**config.mk**
```make
export PLATFORM = asap7
export DESIGN_NAME = ex_hazard_ctrl
export DESIGN_NICKNAME = d
export VERILOG_FILES = /design/src/rtl/ex_hazard_ctrl.sv
export SDC_FILE = /design/constraint.sdc
export NUM_CORES = 1
export LEC_CHECK = 0
export ABC_AREA = 1
export BUFFER_PORTS_ARGS = -buffer_cell BUFx2_ASAP7_75t_R
export CAP_MARGIN = 20
export CORE_ASPECT_RATIO = 0.5
export CORE_MARGIN = 1.5
export CORE_UTILIZATION = 40
export CORNER = BC
export CTS_CLUSTER_DIAMETER = 15
export CTS_CLUSTER_SIZE = 24
export DETAILED_ROUTE_END_ITERATION = 10
export HOLD_SLACK_MARGIN = 5.0
export SLEW_MARGIN = 20
export SYNTH_ARGS = -nofsm -noshare
export SYNTH_HDL_FRONTEND = slang
export SYNTH_SLANG_ARGS = --single-unit
```
**constraint.sdc**
```tcl
# times in ps, capacitances in fF
create_clock -name clk_i -period 530 [get_ports clk_i]
set_input_delay 53 -clock clk_i [delete_from_list [all_inputs] [get_ports clk_i]]
set_output_delay 53 -clock clk_i [all_outputs]
set_load 1 [all_outputs]
```
**src/rtl/ex_hazard_ctrl.sv**
```systemverilog
// ex_hazard_ctrl: EX-stage hazard control for the 5-stage MIPS pipe. It handles
// load-use stalls, flushes on a taken branch, forwarding selects and event counters.
module ex_hazard_ctrl #(
  parameter int LOAD_STALL_CYCLES = 1,
  parameter int CNT_W             = 16
) (
  input  logic             clk_i,
  input  logic             reset_ni,
  input  logic [4:0]       id_rs_i,
  input  logic [4:0]       id_rt_i,
  input  logic             id_uses_rt_i,
  input  logic             idex_memread_i,
  input  logic [4:0]       idex_rs_i,
  input  logic [4:0]       idex_rt_i,
  input  logic             exmem_regwrite_i,
  input  logic [4:0]       exmem_rd_i,
  input  logic             exmem_branch_i,
  input  logic             exmem_zero_i,
  input  logic             memwb_regwrite_i,
  input  logic [4:0]       memwb_rd_i,
  output logic             pc_write_o,
  output logic             ifid_write_o,
  output logic             idex_bubble_o,
  output logic             pc_src_o,
  output logic             ifid_flush_o,
  output logic             idex_flush_o,
  output logic             exmem_flush_o,
  output logic [1:0]       fwd_a_o,
  output logic [1:0]       fwd_b_o,
  output logic [CNT_W-1:0] stall_cnt_o,
  output logic [CNT_W-1:0] flush_cnt_o
);
  typedef enum logic {RUN, STALL} state_t;
  localparam logic [3:0] REM_INIT = 4'(LOAD_STALL_CYCLES - 1);
  localparam bit MULTI = LOAD_STALL_CYCLES > 1;
  state_t           state_q, state_d;
  logic [3:0]       rem_q, rem_d;
  logic [CNT_W-1:0] stall_cnt_q, flush_cnt_q;
  logic             load_use, br_taken, stall, flush;
  assign load_use = idex_memread_i && idex_rt_i != 5'd0 &&
                    (idex_rt_i == id_rs_i || (id_uses_rt_i && idex_rt_i == id_rt_i));
  assign br_taken = exmem_branch_i & exmem_zero_i;
  // Reset looks like a stall with no flush, so the pipe is frozen with a bubble.
  assign stall = !reset_ni || (!br_taken && (state_q == STALL || load_use));
  assign flush = reset_ni & br_taken;
  assign pc_write_o    = !stall;
  assign ifid_write_o  = !stall;
  assign idex_bubble_o = stall;
  assign pc_src_o      = flush;
  assign ifid_flush_o  = flush;
  assign idex_flush_o  = flush;
  assign exmem_flush_o = flush;
  assign fwd_a_o = !reset_ni ? 2'b00 :
                   (exmem_regwrite_i && exmem_rd_i != 5'd0 && exmem_rd_i == idex_rs_i) ? 2'b10 :
                   (memwb_regwrite_i && memwb_rd_i != 5'd0 && memwb_rd_i == idex_rs_i) ? 2'b01 : 2'b00;
  assign fwd_b_o = !reset_ni ? 2'b00 :
                   (exmem_regwrite_i && exmem_rd_i != 5'd0 && exmem_rd_i == idex_rt_i) ? 2'b10 :
                   (memwb_regwrite_i && memwb_rd_i != 5'd0 && memwb_rd_i == idex_rt_i) ? 2'b01 : 2'b00;
  always_comb begin
    state_d = br_taken ? RUN :
              state_q == STALL ? (rem_q == 4'd1 ? RUN : STALL) :
              (load_use && MULTI) ? STALL : RUN;
    rem_d   = br_taken ? 4'd0 :
              state_q == STALL ? rem_q - 4'd1 :
              (load_use && MULTI) ? REM_INIT : 4'd0;
  end
  always_ff @(posedge clk_i or negedge reset_ni) begin
    if (!reset_ni) begin
      state_q     <= RUN;
      rem_q       <= 4'd0;
      stall_cnt_q <= '0;
      flush_cnt_q <= '0;
    end else begin
      state_q <= state_d;
      rem_q   <= rem_d;
      if (!pc_write_o && !(&stall_cnt_q)) stall_cnt_q <= stall_cnt_q + 1'b1;
      if (br_taken && !(&flush_cnt_q)) flush_cnt_q <= flush_cnt_q + 1'b1;
    end
  end
  assign stall_cnt_o = stall_cnt_q;
  assign flush_cnt_o = flush_cnt_q;
endmodule

```
==> After elaboration in Yosys (flattened, before gate mapping) <==
Cells that the tools add are included.
{ "totals": {"out_inout_bits": 43, "register_bits": 37, "input_bits": 38} }
{ "classes": {"n_eq_ne": 7, "n_addsub": 3, "n_bitwise": 2, "n_reduce_logical": 25, "muxes": 11} }
{ "op_table": {"columns": ["cell", "n"], "rows": [
  ["$add 16x1->16 const B", 2],
  ["$reduce_and 16->1", 2],
  ["$eq 5x5->1", 6],
  ["$reduce_bool 5->1", 3],
  ["$logic_and 1x1->1", 12],
  ["$mux 2", 4],
  ["$mux 4", 2],
  ["$logic_not 1->1", 5],
  ["$mux 1", 5],
  ["$eq 4x1->1 const B", 1],
  ["$sub 4x1->4 const B", 1],
  ["$logic_or 1x1->1", 3],
  ["$and 1x1->1", 2]
]} }

==> Depth between registers and ports, before layout <==
Gate-level depths: netlist of the first run.
{ "logic_depth": {"depth_word": 8, "depth_mapped": 12} }

==> Least setup slack after synthesis of the first run <==
OpenSTA, ideal clock, no wires.
{ "synth_path": {"path_kind": "input port to output port", "startpoint": "in idex_rt_i[3]", "endpoint": "out pc_write_o", "cell_stages": 9, "path_slack_ps": 280.8, "arrival_ps": 196.2, "cell_sequence": "BUFx2 XOR2x2 NOR2x1 NAND3x1 OAI21x1 AOI21x1 BUFx4f BUFx12f BUFx2"} }
{ "synth_via": {"elab_chain_cells": 8, "elab_cells_between_ends": 11, "classes_between": "2 x eq/ne; 9 x reduce/logical"} }
{ "synth_lines": {"columns": ["element", "line_no", "source"], "rows": [
  ["start: declaration", "14", "input logic [4:0] idex_rt_i,"],
  ["$eq 5x5->1", "41", "(idex_rt_i == id_rs_i || (id_uses_rt_i && idex_rt_i == id_rt_i));"],
  ["$logic_and 1x1->1", "41", null],
  ["$logic_or 1x1->1", "41", null],
  ["$logic_and 1x1->1 (*)", "40", "assign load_use = idex_memread_i && idex_rt_i != 5'd0 &&"],
  ["$logic_or 1x1->1 (*)", "44", "assign stall = !reset_ni || (!br_taken && (state_q == STALL || load_use));"],
  ["$logic_and 1x1->1 (*)", "44", null],
  ["$logic_or 1x1->1 (*)", "44", null],
  ["$logic_not 1->1 (*)", null, null],
  ["end: declaration", "21", "output logic pc_write_o,"]
]} }
Every way passes the cells marked *; elsewhere a longest branch is shown, timed or not.

==> Worst setup path after layout of the first run <==
{ "layout_path": {"startpoint": "in reset_ni", "endpoint": "out pc_write_o"} }
{ "layout_via": {"elab_chain_cells": 3} }
{ "layout_lines": {"columns": ["element", "line_no", "source"], "rows": [
  ["start: declaration", "8", "input logic reset_ni,"],
  ["$logic_not 1->1 (no source line)", null, null],
  ["$logic_or 1x1->1", "44", null],
  ["$logic_not 1->1", "46", "assign pc_write_o = !stall;"]
]} }
Every way passes these cells.

==> results of run 1 <==
-- layout make-up --
cell class,count,area [sq um]
clock inverter,1,0.0729
multi-input combinational,235,28.8
clock buffer,7,0.758
timing repair buffer,81,5.92
sequential,37,14.0
tie,37,1.62
tap,56,1.63
fill,635,60.9
inverter,65,3.09
-- kinds of logic (layout without fill, tap and decap cells) --
family | count (synthesis) | count (layout) | synth area share (%)
XOR/XNOR | 38 | 38 | 12.8
flip-flops | 37 | 37 | 29.4
other | 1 | 37 | 0.0915
AND/OR/NAND/NOR | 141 | 141 | 34.0
buffers and inverters | 80 | 154 | 10.3
AO/OA/AOI/OAI | 56 | 56 | 13.5
-- through the flow --
| step | util, % | cells | power [mW] |
|---|---|---|---|
| detailed placement | 47.2 | 511 | 0.519 |
| finish | 47.9 | 519 | 0.583 |
| CTS | 47.9 | 519 | 0.589 |
| floorplan | - | 389 | 0.451 |
| global placement | 47.2 | 511 | 0.517 |
| global route | 47.9 | 519 | 0.607 |
-- state kept, by name, summed over array words and instances, names as in the netlist --
register / count
state_q: 1
rem_q: 4
flush_cnt_o: 16
stall_cnt_o: 16
-- critical path, cell delays in order --
cell                 delay [ps]
BUFx2_ASAP7_75t_R            55
INVx1_ASAP7_75t_R            30
NOR2x1_ASAP7_75t_R           20
INVx1_ASAP7_75t_R            10
AOI21x1_ASAP7_75t_R          37
BUFx2_ASAP7_75t_R            25
-- metal layers --
metal	up-vias	part of all wire (%)	track usage, %
M1	1278	-	-
M2	1743	42	12.7
M3	149	43	10.3
M4	34	13	3.90
M5	0	2.8	1.49
M6	0	0	0
M7	-	0	0
-- how the worst max path moves through the flow --
| stage | slack [ps] | cells past startpoint | to | startpoint |
|---|---|---|---|---|
| 2_1_floorplan | 281 | 9 | pc_write_o | idex_rt_i[3] |
| 3_3_place_gp | 225 | 8 | stall_cnt_o[7]$_DFFE_PN0P_ | reset_ni |
| 3_5_place_dp | 223 | 8 | stall_cnt_o[7]$_DFFE_PN0P_ | reset_ni |
| 4_1_cts | 227 | 6 | pc_write_o | reset_ni |
| 5_1_grt | 214 | 6 | ifid_write_o | reset_ni |
| 6_report | 223 | 6 | pc_write_o | reset_ni |
-- synthesized netlist by cell type, drive strengths merged (5+ instances only) --
library cell / instances / area share [%]
DFFASRHQN: 37 / 29
NOR3: 20 / 7.8
XOR2: 35 / 12
OR4: 6 / 1.3
BUF: 15 / 3.8
AND2: 15 / 2.7
AOI21: 25 / 6.1
NAND3: 7 / 2.6
NOR2: 57 / 12
NAND2: 24 / 4.9
AOI22: 5 / 1.5
AO21: 10 / 1.8
OAI21: 9 / 2.2
AND3: 6 / 1.1
INV: 65 / 6.5
-- where the power goes --
group          internal [mW]  switching [mW]  total [mW]  leakage, nW
Clock                 0.0344          0.0369      0.0714        0.625
Combinational          0.152           0.174       0.327         26.4
Sequential             0.146          0.0380       0.184         4.38
==> flow_metrics.env, run 1 <==
export IMPL_rsz0062_at_grt="no"
export IMPL_die_y_microns=10.7
export IMPL_count_of_pins_on_the_block_boundary=81
export IMPL_hold_slack_ps=31.0
export IMPL_final_area_sq_um=55.9
export IMPL_place_area_sq_um=55.1
export IMPL_drtIter0Drc=56
export IMPL_hold_path_class="input port to async pin"
export IMPL_dr_wl_m4_microns=115
export IMPL_end_kind="output port"
export IMPL_htreeDepth=2
export IMPL_worstMarginPinSlew_ps=143
export IMPL_final_common_cell="BUFx2_ASAP7_75t_R"
export IMPL_die_w_microns=18.5
export IMPL_worst_endpoint_required_ps=477
export IMPL_timing_setup_tns_ps=0
export IMPL_finalSetupViolations=0
export IMPL_hpwl_microns=735
export IMPL_r2r_end="stall_cnt_o[7]$_DFFE_PN0P_"
export IMPL_detail_route_wl_per_cell_microns=1.75
export IMPL_detailedRoute_firstPassIterationCount=3
export IMPL_report_final_slew_viol_count=0
export IMPL_drc=0
export IMPL_yosys_most_used_dff="DFFASRHQNx1_ASAP7_75t_R"
export IMPL_m3_length_microns=386
export IMPL_timing_reg2reg_setup_slack_ps=283
export IMPL_clkSinkCount=37
export IMPL_fp_dieArea_sq_um=198
export IMPL_irDropWorstVdd_mv=3.46
export IMPL_cts_resized=0
export IMPL_numCtsBuffers=5
export IMPL_reg2regPathDepth=8
export IMPL_areaGrowthSynthToFinish_pct=17.0
export IMPL_drive_gt1_share_pct=38.9
export IMPL_finalNetCount=500
export IMPL_start_util_pct=40.9
export IMPL_routed_wirelength_microns=906
export IMPL_synth_area_sq_um=47.8
export IMPL_cts_setup_buffers=0
export IMPL_startpoint_type="input port"
export IMPL_worst_skew_pair_late_latency_ps=43
export IMPL_first_global_vias=3054
export IMPL_tritoncts="done"
export IMPL_clk_path_buf_depth=2
export IMPL_syn_instance_count=353
export IMPL_route_antenna_remaining_nets=0
export IMPL_ctsRootBufferMaster="BUFx4_ASAP7_75t_R"
export IMPL_avgSynthCellArea_sq_um=0.135
export IMPL_synth_warnings=1
export IMPL_flip_flop_and_latch_count_after_synthesis=37
export IMPL_max_slew_margin_pct=55.4
export IMPL_cp_data_arrival_time_ps=254
export IMPL_preCtsSetupSlack_ps=223
export IMPL_synthArstFlopShare_pct=100
export IMPL_critical_path_reg2reg_startpoint="stall_cnt_o[0]$_DFFE_PN0P_"
export IMPL_placement_io_buffers=80
export IMPL_ys_seq_area_share_pct=29.4
export IMPL_ys_types=33
export IMPL_power_static_leakage_nw=31.4
export IMPL_core_region_area_sq_um=117
export IMPL_maxClockFrequency_mhz=3250
export IMPL_grt_util_all_layers_pct=5.79
export IMPL_timing_final_crit_share_pct=58.0
export IMPL_viasPerCell=6.17
export IMPL_placementRows=28
export IMPL_run_status="complete, no violations"
export IMPL_post_cts_hold_buffer_count=0
export IMPL_vias_post_dr=3204
export IMPL_layout_min_cycle_time_ps=307
export IMPL_maxCapViolCount=0
export IMPL_gp_congestion=0.539
export IMPL_grt_first_pass_wirelength_mm=1.48
export IMPL_power_density_cell_area_nw_per_um2=10400
export IMPL_final_hold_viol_count=0
export IMPL_clk_pin_slew_ps=17
export IMPL_wl_m2_microns=378
export IMPL_clock_skew_ps=3.04
export IMPL_timing_final_ws_setup_ps=223
export IMPL_cp_max_fo=41
export IMPL_grt_start_max_net_pins=42
export IMPL_critPathKind="input port to output port"
export IMPL_most_common_layout_cells="BUFx2_ASAP7_75t_R, INVx1_ASAP7_75t_R, NOR2x1_ASAP7_75t_R"
export IMPL_globalRouteOverflowTotal=0
export IMPL_antennaDiodeCount=0
No activity file was read; power rests on OpenSTA's default activity.
==> run 2, diff against run 1 <==
--- a/config.mk
+++ b/config.mk
@@ -5,7 +5,7 @@
 export SDC_FILE = /design/constraint.sdc
 export NUM_CORES = 1
 export LEC_CHECK = 0
-export ABC_AREA = 1
+export ABC_AREA = 0
 export BUFFER_PORTS_ARGS = -buffer_cell BUFx2_ASAP7_75t_R
 export CAP_MARGIN = 20
 export CORE_ASPECT_RATIO = 0.5
@@ -16,6 +16,7 @@
 export CTS_CLUSTER_SIZE = 24
 export DETAILED_ROUTE_END_ITERATION = 10
 export HOLD_SLACK_MARGIN = 5.0
+export PLACE_DENSITY = 0.65
 export SLEW_MARGIN = 20
 export SYNTH_ARGS = -nofsm -noshare
 export SYNTH_HDL_FRONTEND = slang
==> constraint.sdc (replaced) <==
# times in ps, capacitances in fF
create_clock -name clk_i -period 300 [get_ports clk_i]
set_input_delay 30 -clock clk_i [delete_from_list [all_inputs] [get_ports clk_i]]
set_output_delay 30 -clock clk_i [all_outputs]
set_load 1 [all_outputs]
==> run 2 against run 1 <==
Effect of this change: flip-flop and latch count unchanged; worst setup slack worse by 160 ps; clock skew shrank 0.44 ps; synthesized cell count is 35% lower; largest power group is now sequential cells.
==> flow_metrics.env, run 2 <==
export IMPL_grt_first_pass_wirelength_mm=1.14
export IMPL_synthMostInstantiatedCell="XNOR2x2_ASAP7_75t_R"
export IMPL_clkSinkCount=37
export IMPL_drc=0
export IMPL_detailedRoute_firstPassIterationCount=2
export IMPL_areaGrowthSynthToFinish_pct=26.0
export IMPL_clock_skew_ps=2.59
export IMPL_worst_endpoint_required_ps=327
export IMPL_finalSetupViolations=0
export IMPL_synth_top_area_cell="DFFASRHQNx1_ASAP7_75t_R"
export IMPL_detail_route_wl_per_cell_microns=1.82
export IMPL_critical_path_reg2reg_startpoint="stall_cnt_o[9]$_DFFE_PN0P_"
export IMPL_cp_max_fo=14
export IMPL_placement_io_buffers=80
export IMPL_count_of_pins_on_the_block_boundary=81
export IMPL_final_common_cell="BUFx2_ASAP7_75t_R"
export IMPL_ys_top_cells_by_count="XNOR2x2_ASAP7_75t_R, DFFASRHQNx1_ASAP7_75t_R, INVx1_ASAP7_75t_R"
export IMPL_yosys_most_used_dff="DFFASRHQNx1_ASAP7_75t_R"
export IMPL_htreeDepth=2
export IMPL_maxClockFrequency_mhz=4220
export IMPL_core_region_area_sq_um=81.5
export IMPL_report_final_slew_viol_count=0
export IMPL_fp_dieArea_sq_um=155
export IMPL_timing_final_ws_setup_ps=63.3
export IMPL_max_slew_margin_pct=67.2
export IMPL_synth_top_area_share_pct=40.5
export IMPL_hold_path_class="input port to async pin"
export IMPL_syn_instance_count=229
export IMPL_numCtsBuffers=5
export IMPL_drtIter0Drc=18
export IMPL_clk_path_buf_depth=2
export IMPL_ctsRootBufferMaster="BUFx4_ASAP7_75t_R"
export IMPL_yosys_top_cells_area="DFFASRHQNx1_ASAP7_75t_R, XNOR2x2_ASAP7_75t_R, INVx1_ASAP7_75t_R"
export IMPL_flip_flop_and_latch_count_after_synthesis=37
export IMPL_critPathKind="flop to flop"
export IMPL_cp_data_arrival_time_ps=264
export IMPL_worstMarginPinSlew_ps=105
export IMPL_routed_wirelength_microns=714
export IMPL_ys_types=31
export IMPL_placementRows=23
export IMPL_rsz0062_at_grt="no"
export IMPL_most_common_layout_cells="BUFx2_ASAP7_75t_R, XNOR2x2_ASAP7_75t_R, DFFASRHQNx1_ASAP7_75t_R, TIEHIx1_ASAP7_75t_R, INVx1_ASAP7_75t_R"
export IMPL_drive_gt1_share_pct=45.4
export IMPL_die_y_microns=9.58
export IMPL_antennaDiodeCount=0
export IMPL_hold_slack_ps=11.5
export IMPL_run_status="complete, no violations"
export IMPL_preCtsSetupSlack_ps=65.9
export IMPL_hpwl_microns=594
export IMPL_start_util_pct=42.5
export IMPL_finalNetCount=385
export IMPL_power_static_leakage_nw=24.8
export IMPL_timing_setup_tns_ps=0
export IMPL_design_power_total_mw=0.745
export IMPL_timing_reg2reg_setup_slack_ps=63
export IMPL_clk_pin_slew_ps=16
export IMPL_die_w_microns=16.2
export IMPL_avgSynthCellArea_sq_um=0.151
export IMPL_worst_skew_pair_late_latency_ps=41
export IMPL_cts_setup_buffers=0
export IMPL_startpoint_type="flop"
export IMPL_synth_area_sq_um=34.6
export IMPL_end_kind="flop"
export IMPL_tritoncts="done"
export IMPL_layout_min_cycle_time_ps=237
export IMPL_irDropWorstVdd_mv=6.79
export IMPL_viasPerCell=6.36
export IMPL_gp_congestion=0.514
export IMPL_ys_seq_area_share_pct=40.5
export IMPL_grt_start_max_net_pins=41
export IMPL_timing_final_crit_share_pct=78.9
export IMPL_worstSetupStartpoint="stall_cnt_o[9]$_DFFE_PN0P_"
export IMPL_globalRouteOverflowTotal=0
export IMPL_grt_util_all_layers_pct=5.65
export IMPL_maxCapViolCount=0
export IMPL_fillerInstances=419
export IMPL_post_cts_hold_buffer_count=0
export IMPL_power_density_cell_area_nw_per_um2=17100
export IMPL_synth_warnings=1
export IMPL_first_global_vias=2414
export IMPL_synthArstFlopShare_pct=100
export IMPL_cts_resized=0
export IMPL_final_hold_viol_count=0
export IMPL_vias_post_dr=2495
export IMPL_route_antenna_remaining_nets=0
==> run 2: cell types whose count changed after synthesis, moves of 6 or more <==
cell,before,now
XNOR2x2_ASAP7_75t_R,3,43
NOR2x2_ASAP7_75t_R,14,0
NAND3x1_ASAP7_75t_R,6,0
AO21x1_ASAP7_75t_R,10,2
NOR3x1_ASAP7_75t_R,16,1
INVx2_ASAP7_75t_R,10,1
XNOR2x1_ASAP7_75t_R,0,8
NAND2x1_ASAP7_75t_R,20,6
AND2x2_ASAP7_75t_R,15,9
INVx1_ASAP7_75t_R,54,36
NOR2x1_ASAP7_75t_R,43,9
AOI21x1_ASAP7_75t_R,25,7
XOR2x2_ASAP7_75t_R,35,1
OR3x1_ASAP7_75t_R,0,8
==> run 2: metrics by stage <==
| step | instances | util [%] | instance area, sq um |
|---|---|---|---|
| after floorplan | 265 | - | 36.2 |
| after global placement | 386 | 52.6 | 42.9 |
| after detailed placement | 386 | 52.6 | 42.9 |
| after CTS | 392 | 53.5 | 43.6 |
| after global routing | 392 | 53.5 | 43.6 |
| final | 392 | 53.5 | 43.6 |
==> run 2: path summary, 6_finish.rpt <==
kind	to	cells after the start
max in group asynchronous	flush_cnt_o[8]$_DFFE_PN0P_	2
worst min register to register	stall_cnt_o[15]$_DFFE_PN0P_	1
min in group clk_i	rem_q[2]$_DFF_PN0_	3
worst max-delay path	stall_cnt_o[13]$_DFFE_PN0P_	6
worst min-delay path	stall_cnt_o[5]$_DFFE_PN0P_	2
worst max register to register	stall_cnt_o[13]$_DFFE_PN0P_	6
==> run 2: cell type report <==
cell class / instances / area, sq um / share of cell area (%)
Inverter: 37 / 1.63 / 3.75
Tie cell: 37 / 1.62 / 3.71
Multi-Input combinational cell: 148 / 18.3 / 42.0
Clock buffer: 6 / 0.744 / 1.71
Tap cell: 46 / 1.34 / 3.08
Timing Repair Buffer: 81 / 5.92 / 13.6
Sequential cell: 37 / 14.0 / 32.2
==> run 2: worst max-delay path, cell delays in order, from the launching register on <==
cell	delay [ps]
DFFASRHQNx1_ASAP7_75t_R	58
OR5x1_ASAP7_75t_R	35
OR5x1_ASAP7_75t_R	40
OA22x2_ASAP7_75t_R	21
OA21x2_ASAP7_75t_R	26
AND4x2_ASAP7_75t_R	23
XNOR2x2_ASAP7_75t_R	20
==> run 2: logic make-up (layout without fill, tap and decap cells) <==
family / after synthesis / after routing / synth area share, %
buffers and inverters: 43 / 124 / 6.41
xor gates and xnor gates: 52 / 52 / 24.4
DFF: 37 / 37 / 40.5
and+or+nand+nor: 75 / 75 / 21.3
other: 1 / 37 / 0.126
AOI/OAI and AO/OA: 21 / 21 / 7.16
==> run 2: report_power, final <==
| part | switching [mW] | total (mW) | leakage [nW] | internal (mW) |
|---|---|---|---|---|
| Combinational | 0.134 | 0.309 | 19.9 | 0.175 |
| Sequential | 0.0660 | 0.315 | 4.37 | 0.249 |
| Clock | 0.0587 | 0.121 | 0.609 | 0.0625 |
| Total | 0.259 | 0.745 | 24.8 | 0.487 |
==> run 2: layer usage <==
layer	routed length (microns)	GRT usage (%)	vias to the layer above	part of all wire (%)
M7	0	0	-	0
M6	0	0	0	0
M5	41	2.29	0	5.7
M4	77	2.76	53	11
M3	348	11.8	161	49
M2	247	10.8	1339	35
M1	-	-	942	-
==> run 3, diff against run 2 <==
==> constraint.sdc (replaced) <==
# times in ps, capacitances in fF
create_clock -name clk_i -period 225 [get_ports clk_i]
set_input_delay 22.5 -clock clk_i [delete_from_list [all_inputs] [get_ports clk_i]]
set_output_delay 22.5 -clock clk_i [all_outputs]
set_load 1 [all_outputs]
==> run 3 against run 2 <==
Effect of this change: flip-flop and latch count stayed put; first-iteration DRC count is 130% higher; total power is 42% higher; critical endpoint is now flush_cnt_o[10]$_DFFE_PN0P_; largest cell class unchanged.
==> flow_metrics.env, run 3 (synthesized netlist as in run 2, its figures left out) <==
export IMPL_critPathKind="flop to flop"
export IMPL_critical_path_slowest_cell="DFFASRHQNx1_ASAP7_75t_R"
export IMPL_most_common_layout_cells="BUFx2_ASAP7_75t_R, XNOR2x2_ASAP7_75t_R, DFFASRHQNx1_ASAP7_75t_R, TIEHIx1_ASAP7_75t_R, INVx1_ASAP7_75t_R"
export IMPL_run_status="complete, no violations"
export IMPL_fp_dieArea_sq_um=155
export IMPL_final_hold_viol_count=0
export IMPL_grt_util_all_layers_pct=5.83
export IMPL_first_global_vias=2505
export IMPL_count_of_pins_on_the_block_boundary=81
export IMPL_multi_input_comb_area_sq_um=18.3
export IMPL_cp_max_fo=6
export IMPL_hold_path_class="input port to flop"
export IMPL_worstMarginPinSlew_ps=93.3
export IMPL_critical_hold_path_startpoint="exmem_zero_i"
export IMPL_reg2regPathDepth=5
export IMPL_finalSetupViolations=0
export IMPL_place_area_sq_um=44.9
export IMPL_hpwl_microns=604
export IMPL_irDropWorstVdd_mv=9.31
export IMPL_crit_chain="OR4x1 -> OR5x1 -> OR3x2 -> OR3x1 -> XNOR2x2"
export IMPL_rsz0062_at_grt="no"
export IMPL_worst_skew_pair_late_latency_ps=41
export IMPL_startpoint_type="flop"
export IMPL_maxCapViolCount=0
export IMPL_final_area_sq_um=45.8
export IMPL_layout_min_cycle_time_ps=220
export IMPL_placementRows=23
export IMPL_power_static_leakage_nw=26.8
export IMPL_numCtsBuffers=5
export IMPL_ctsRootBufferMaster="BUFx4_ASAP7_75t_R"
export IMPL_antennaDiodeCount=0
export IMPL_power_density_cell_area_nw_per_um2=23100
export IMPL_crit_path_max_incr_delay_ps=47
export IMPL_tritoncts="done"
export IMPL_clk_pin_slew_ps=16
export IMPL_viasPerCell=6.15
export IMPL_setup_worst_path_end="flush_cnt_o[10]$_DFFE_PN0P_"
export IMPL_start_util_pct=42.5
export IMPL_route_antenna_remaining_nets=0
export IMPL_areaGrowthSynthToFinish_pct=32.4
export IMPL_final_common_cell="BUFx2_ASAP7_75t_R"
export IMPL_die_w_microns=16.2
export IMPL_net_switching_power_mw=0.357
export IMPL_power_frac_seq_pct=36.7
export IMPL_clkSinkCount=37
export IMPL_critical_path_reg2reg_startpoint="flush_cnt_o[1]$_DFFE_PN0P_"
export IMPL_timing_final_ws_setup_ps=4.83
export IMPL_grt_start_max_net_pins=41
export IMPL_comb_power_share_pct=48.4
export IMPL_clkPwrFrac_pct=14.9
export IMPL_detail_route_wl_per_cell_microns=1.74
export IMPL_r2r_end="flush_cnt_o[10]$_DFFE_PN0P_"
export IMPL_vias_post_dr=2572
export IMPL_die_y_microns=9.58
export IMPL_report_final_slew_viol_count=0
export IMPL_cts_resized=0
export IMPL_cp_data_arrival_time_ps=248
export IMPL_preCtsSetupSlack_ps=6.87
export IMPL_post_place_cells=409
export IMPL_placement_io_buffers=80
export IMPL_timing_setup_tns_ps=0
export IMPL_power_share_switching_pct=33.8
export IMPL_fillerInstances=437
export IMPL_drive_gt1_share_pct=49.2
export IMPL_core_region_area_sq_um=81.5
export IMPL_clk_path_buf_depth=2
export IMPL_htreeDepth=2
export IMPL_max_slew_margin_pct=70.8
export IMPL_postLayoutCoreUtil_pct=56.2
export IMPL_worst_endpoint_required_ps=253
export IMPL_worstSetupStartpoint="flush_cnt_o[1]$_DFFE_PN0P_"
export IMPL_final_seq_area_sq_um=14.0
export IMPL_grt_first_pass_wirelength_mm=1.19
export IMPL_end_kind="flop"
export IMPL_power_report_internal_total_mw=0.700
export IMPL_gp_congestion=0.524
export IMPL_routed_wirelength_microns=729
export IMPL_maxClockFrequency_mhz=4540
export IMPL_detailedRoute_firstPassIterationCount=4
export IMPL_finalNetCount=410
export IMPL_timing_final_crit_share_pct=97.9
export IMPL_clock_skew_ps=2.13
export IMPL_drtIter0Drc=42
export IMPL_stdcell_count=418
export IMPL_timing_reg2reg_setup_slack_ps=5
export IMPL_globalRouteOverflowTotal=0
export IMPL_drc=0
==> run 3: how the worst min path moves through the flow <==
stage / endpoint / slack, ps / cells past startpoint
final: rem_q[2]$_DFF_PN0_ / 7 / 3
after global routing: rem_q[2]$_DFF_PN0_ / 6 / 3
after CTS: rem_q[2]$_DFF_PN0_ / 6 / 3
after detailed placement: stall_cnt_o[15]$_DFFE_PN0P_ / 40 / 1
after global placement: stall_cnt_o[15]$_DFFE_PN0P_ / 39 / 1
after floorplan: flush_cnt_o[0]$_DFFE_PN0P_ / 6 / 0
==> run 3: power groups by stage <==
stage | clock [mW] | sequential [mW] | combinational [mW]
finish | 0.158 | 0.389 | 0.511
global route | 0.166 | 0.394 | 0.538
CTS | 0.160 | 0.389 | 0.515
detailed placement | 0 | 0.395 | 0.514
global placement | 0 | 0.394 | 0.511
floorplan | 0 | 0.416 | 0.282
==> run 3: through the flow <==
| step | power [mW] | hold WS (ps) |
|---|---|---|
| floorplan | 0.697 | 5.60 |
| global placement | 0.904 | 39.0 |
| detailed placement | 0.909 | 40.4 |
| CTS | 1.06 | 5.99 |
| global route | 1.10 | 6.15 |
| finish | 1.06 | 6.72 |
==> run 3: what timing repair did <==
item	in CTS	in global routing
endpoints found under the setup margin	0	3
hold buffers	0	0
setup buffers	0	2
==> run 3: final cells by class <==
| cell class | instances | area share (%) |
|---|---|---|
| multi-input cells | 148 | 40.0 |
| flip-flops and latches | 37 | 30.6 |
| repair buffers | 106 | 17.7 |
| inverters | 37 | 3.57 |
| tie cells | 37 | 3.53 |
| well taps | 46 | 2.93 |
| clock buffers | 7 | 1.66 |
==> run 3: worst max-delay path, delay by kind of cell, from the launching register on <==
family	cells	cell delay [ps]
XOR/XNOR	1	22
AND/OR/NAND/NOR	4	138
flip-flops	1	47
==> run 3: per-layer routing <==
metal	global-route usage [%]	vias up	part of all wire (%)	routed length, microns
M3	12.1	140	49	358
M4	2.74	50	9.6	70
M6	0	0	0	0
M5	1.98	0	5.1	37
M7	0	-	0	0
M1	-	992	-	-
M2	11.6	1390	36	262
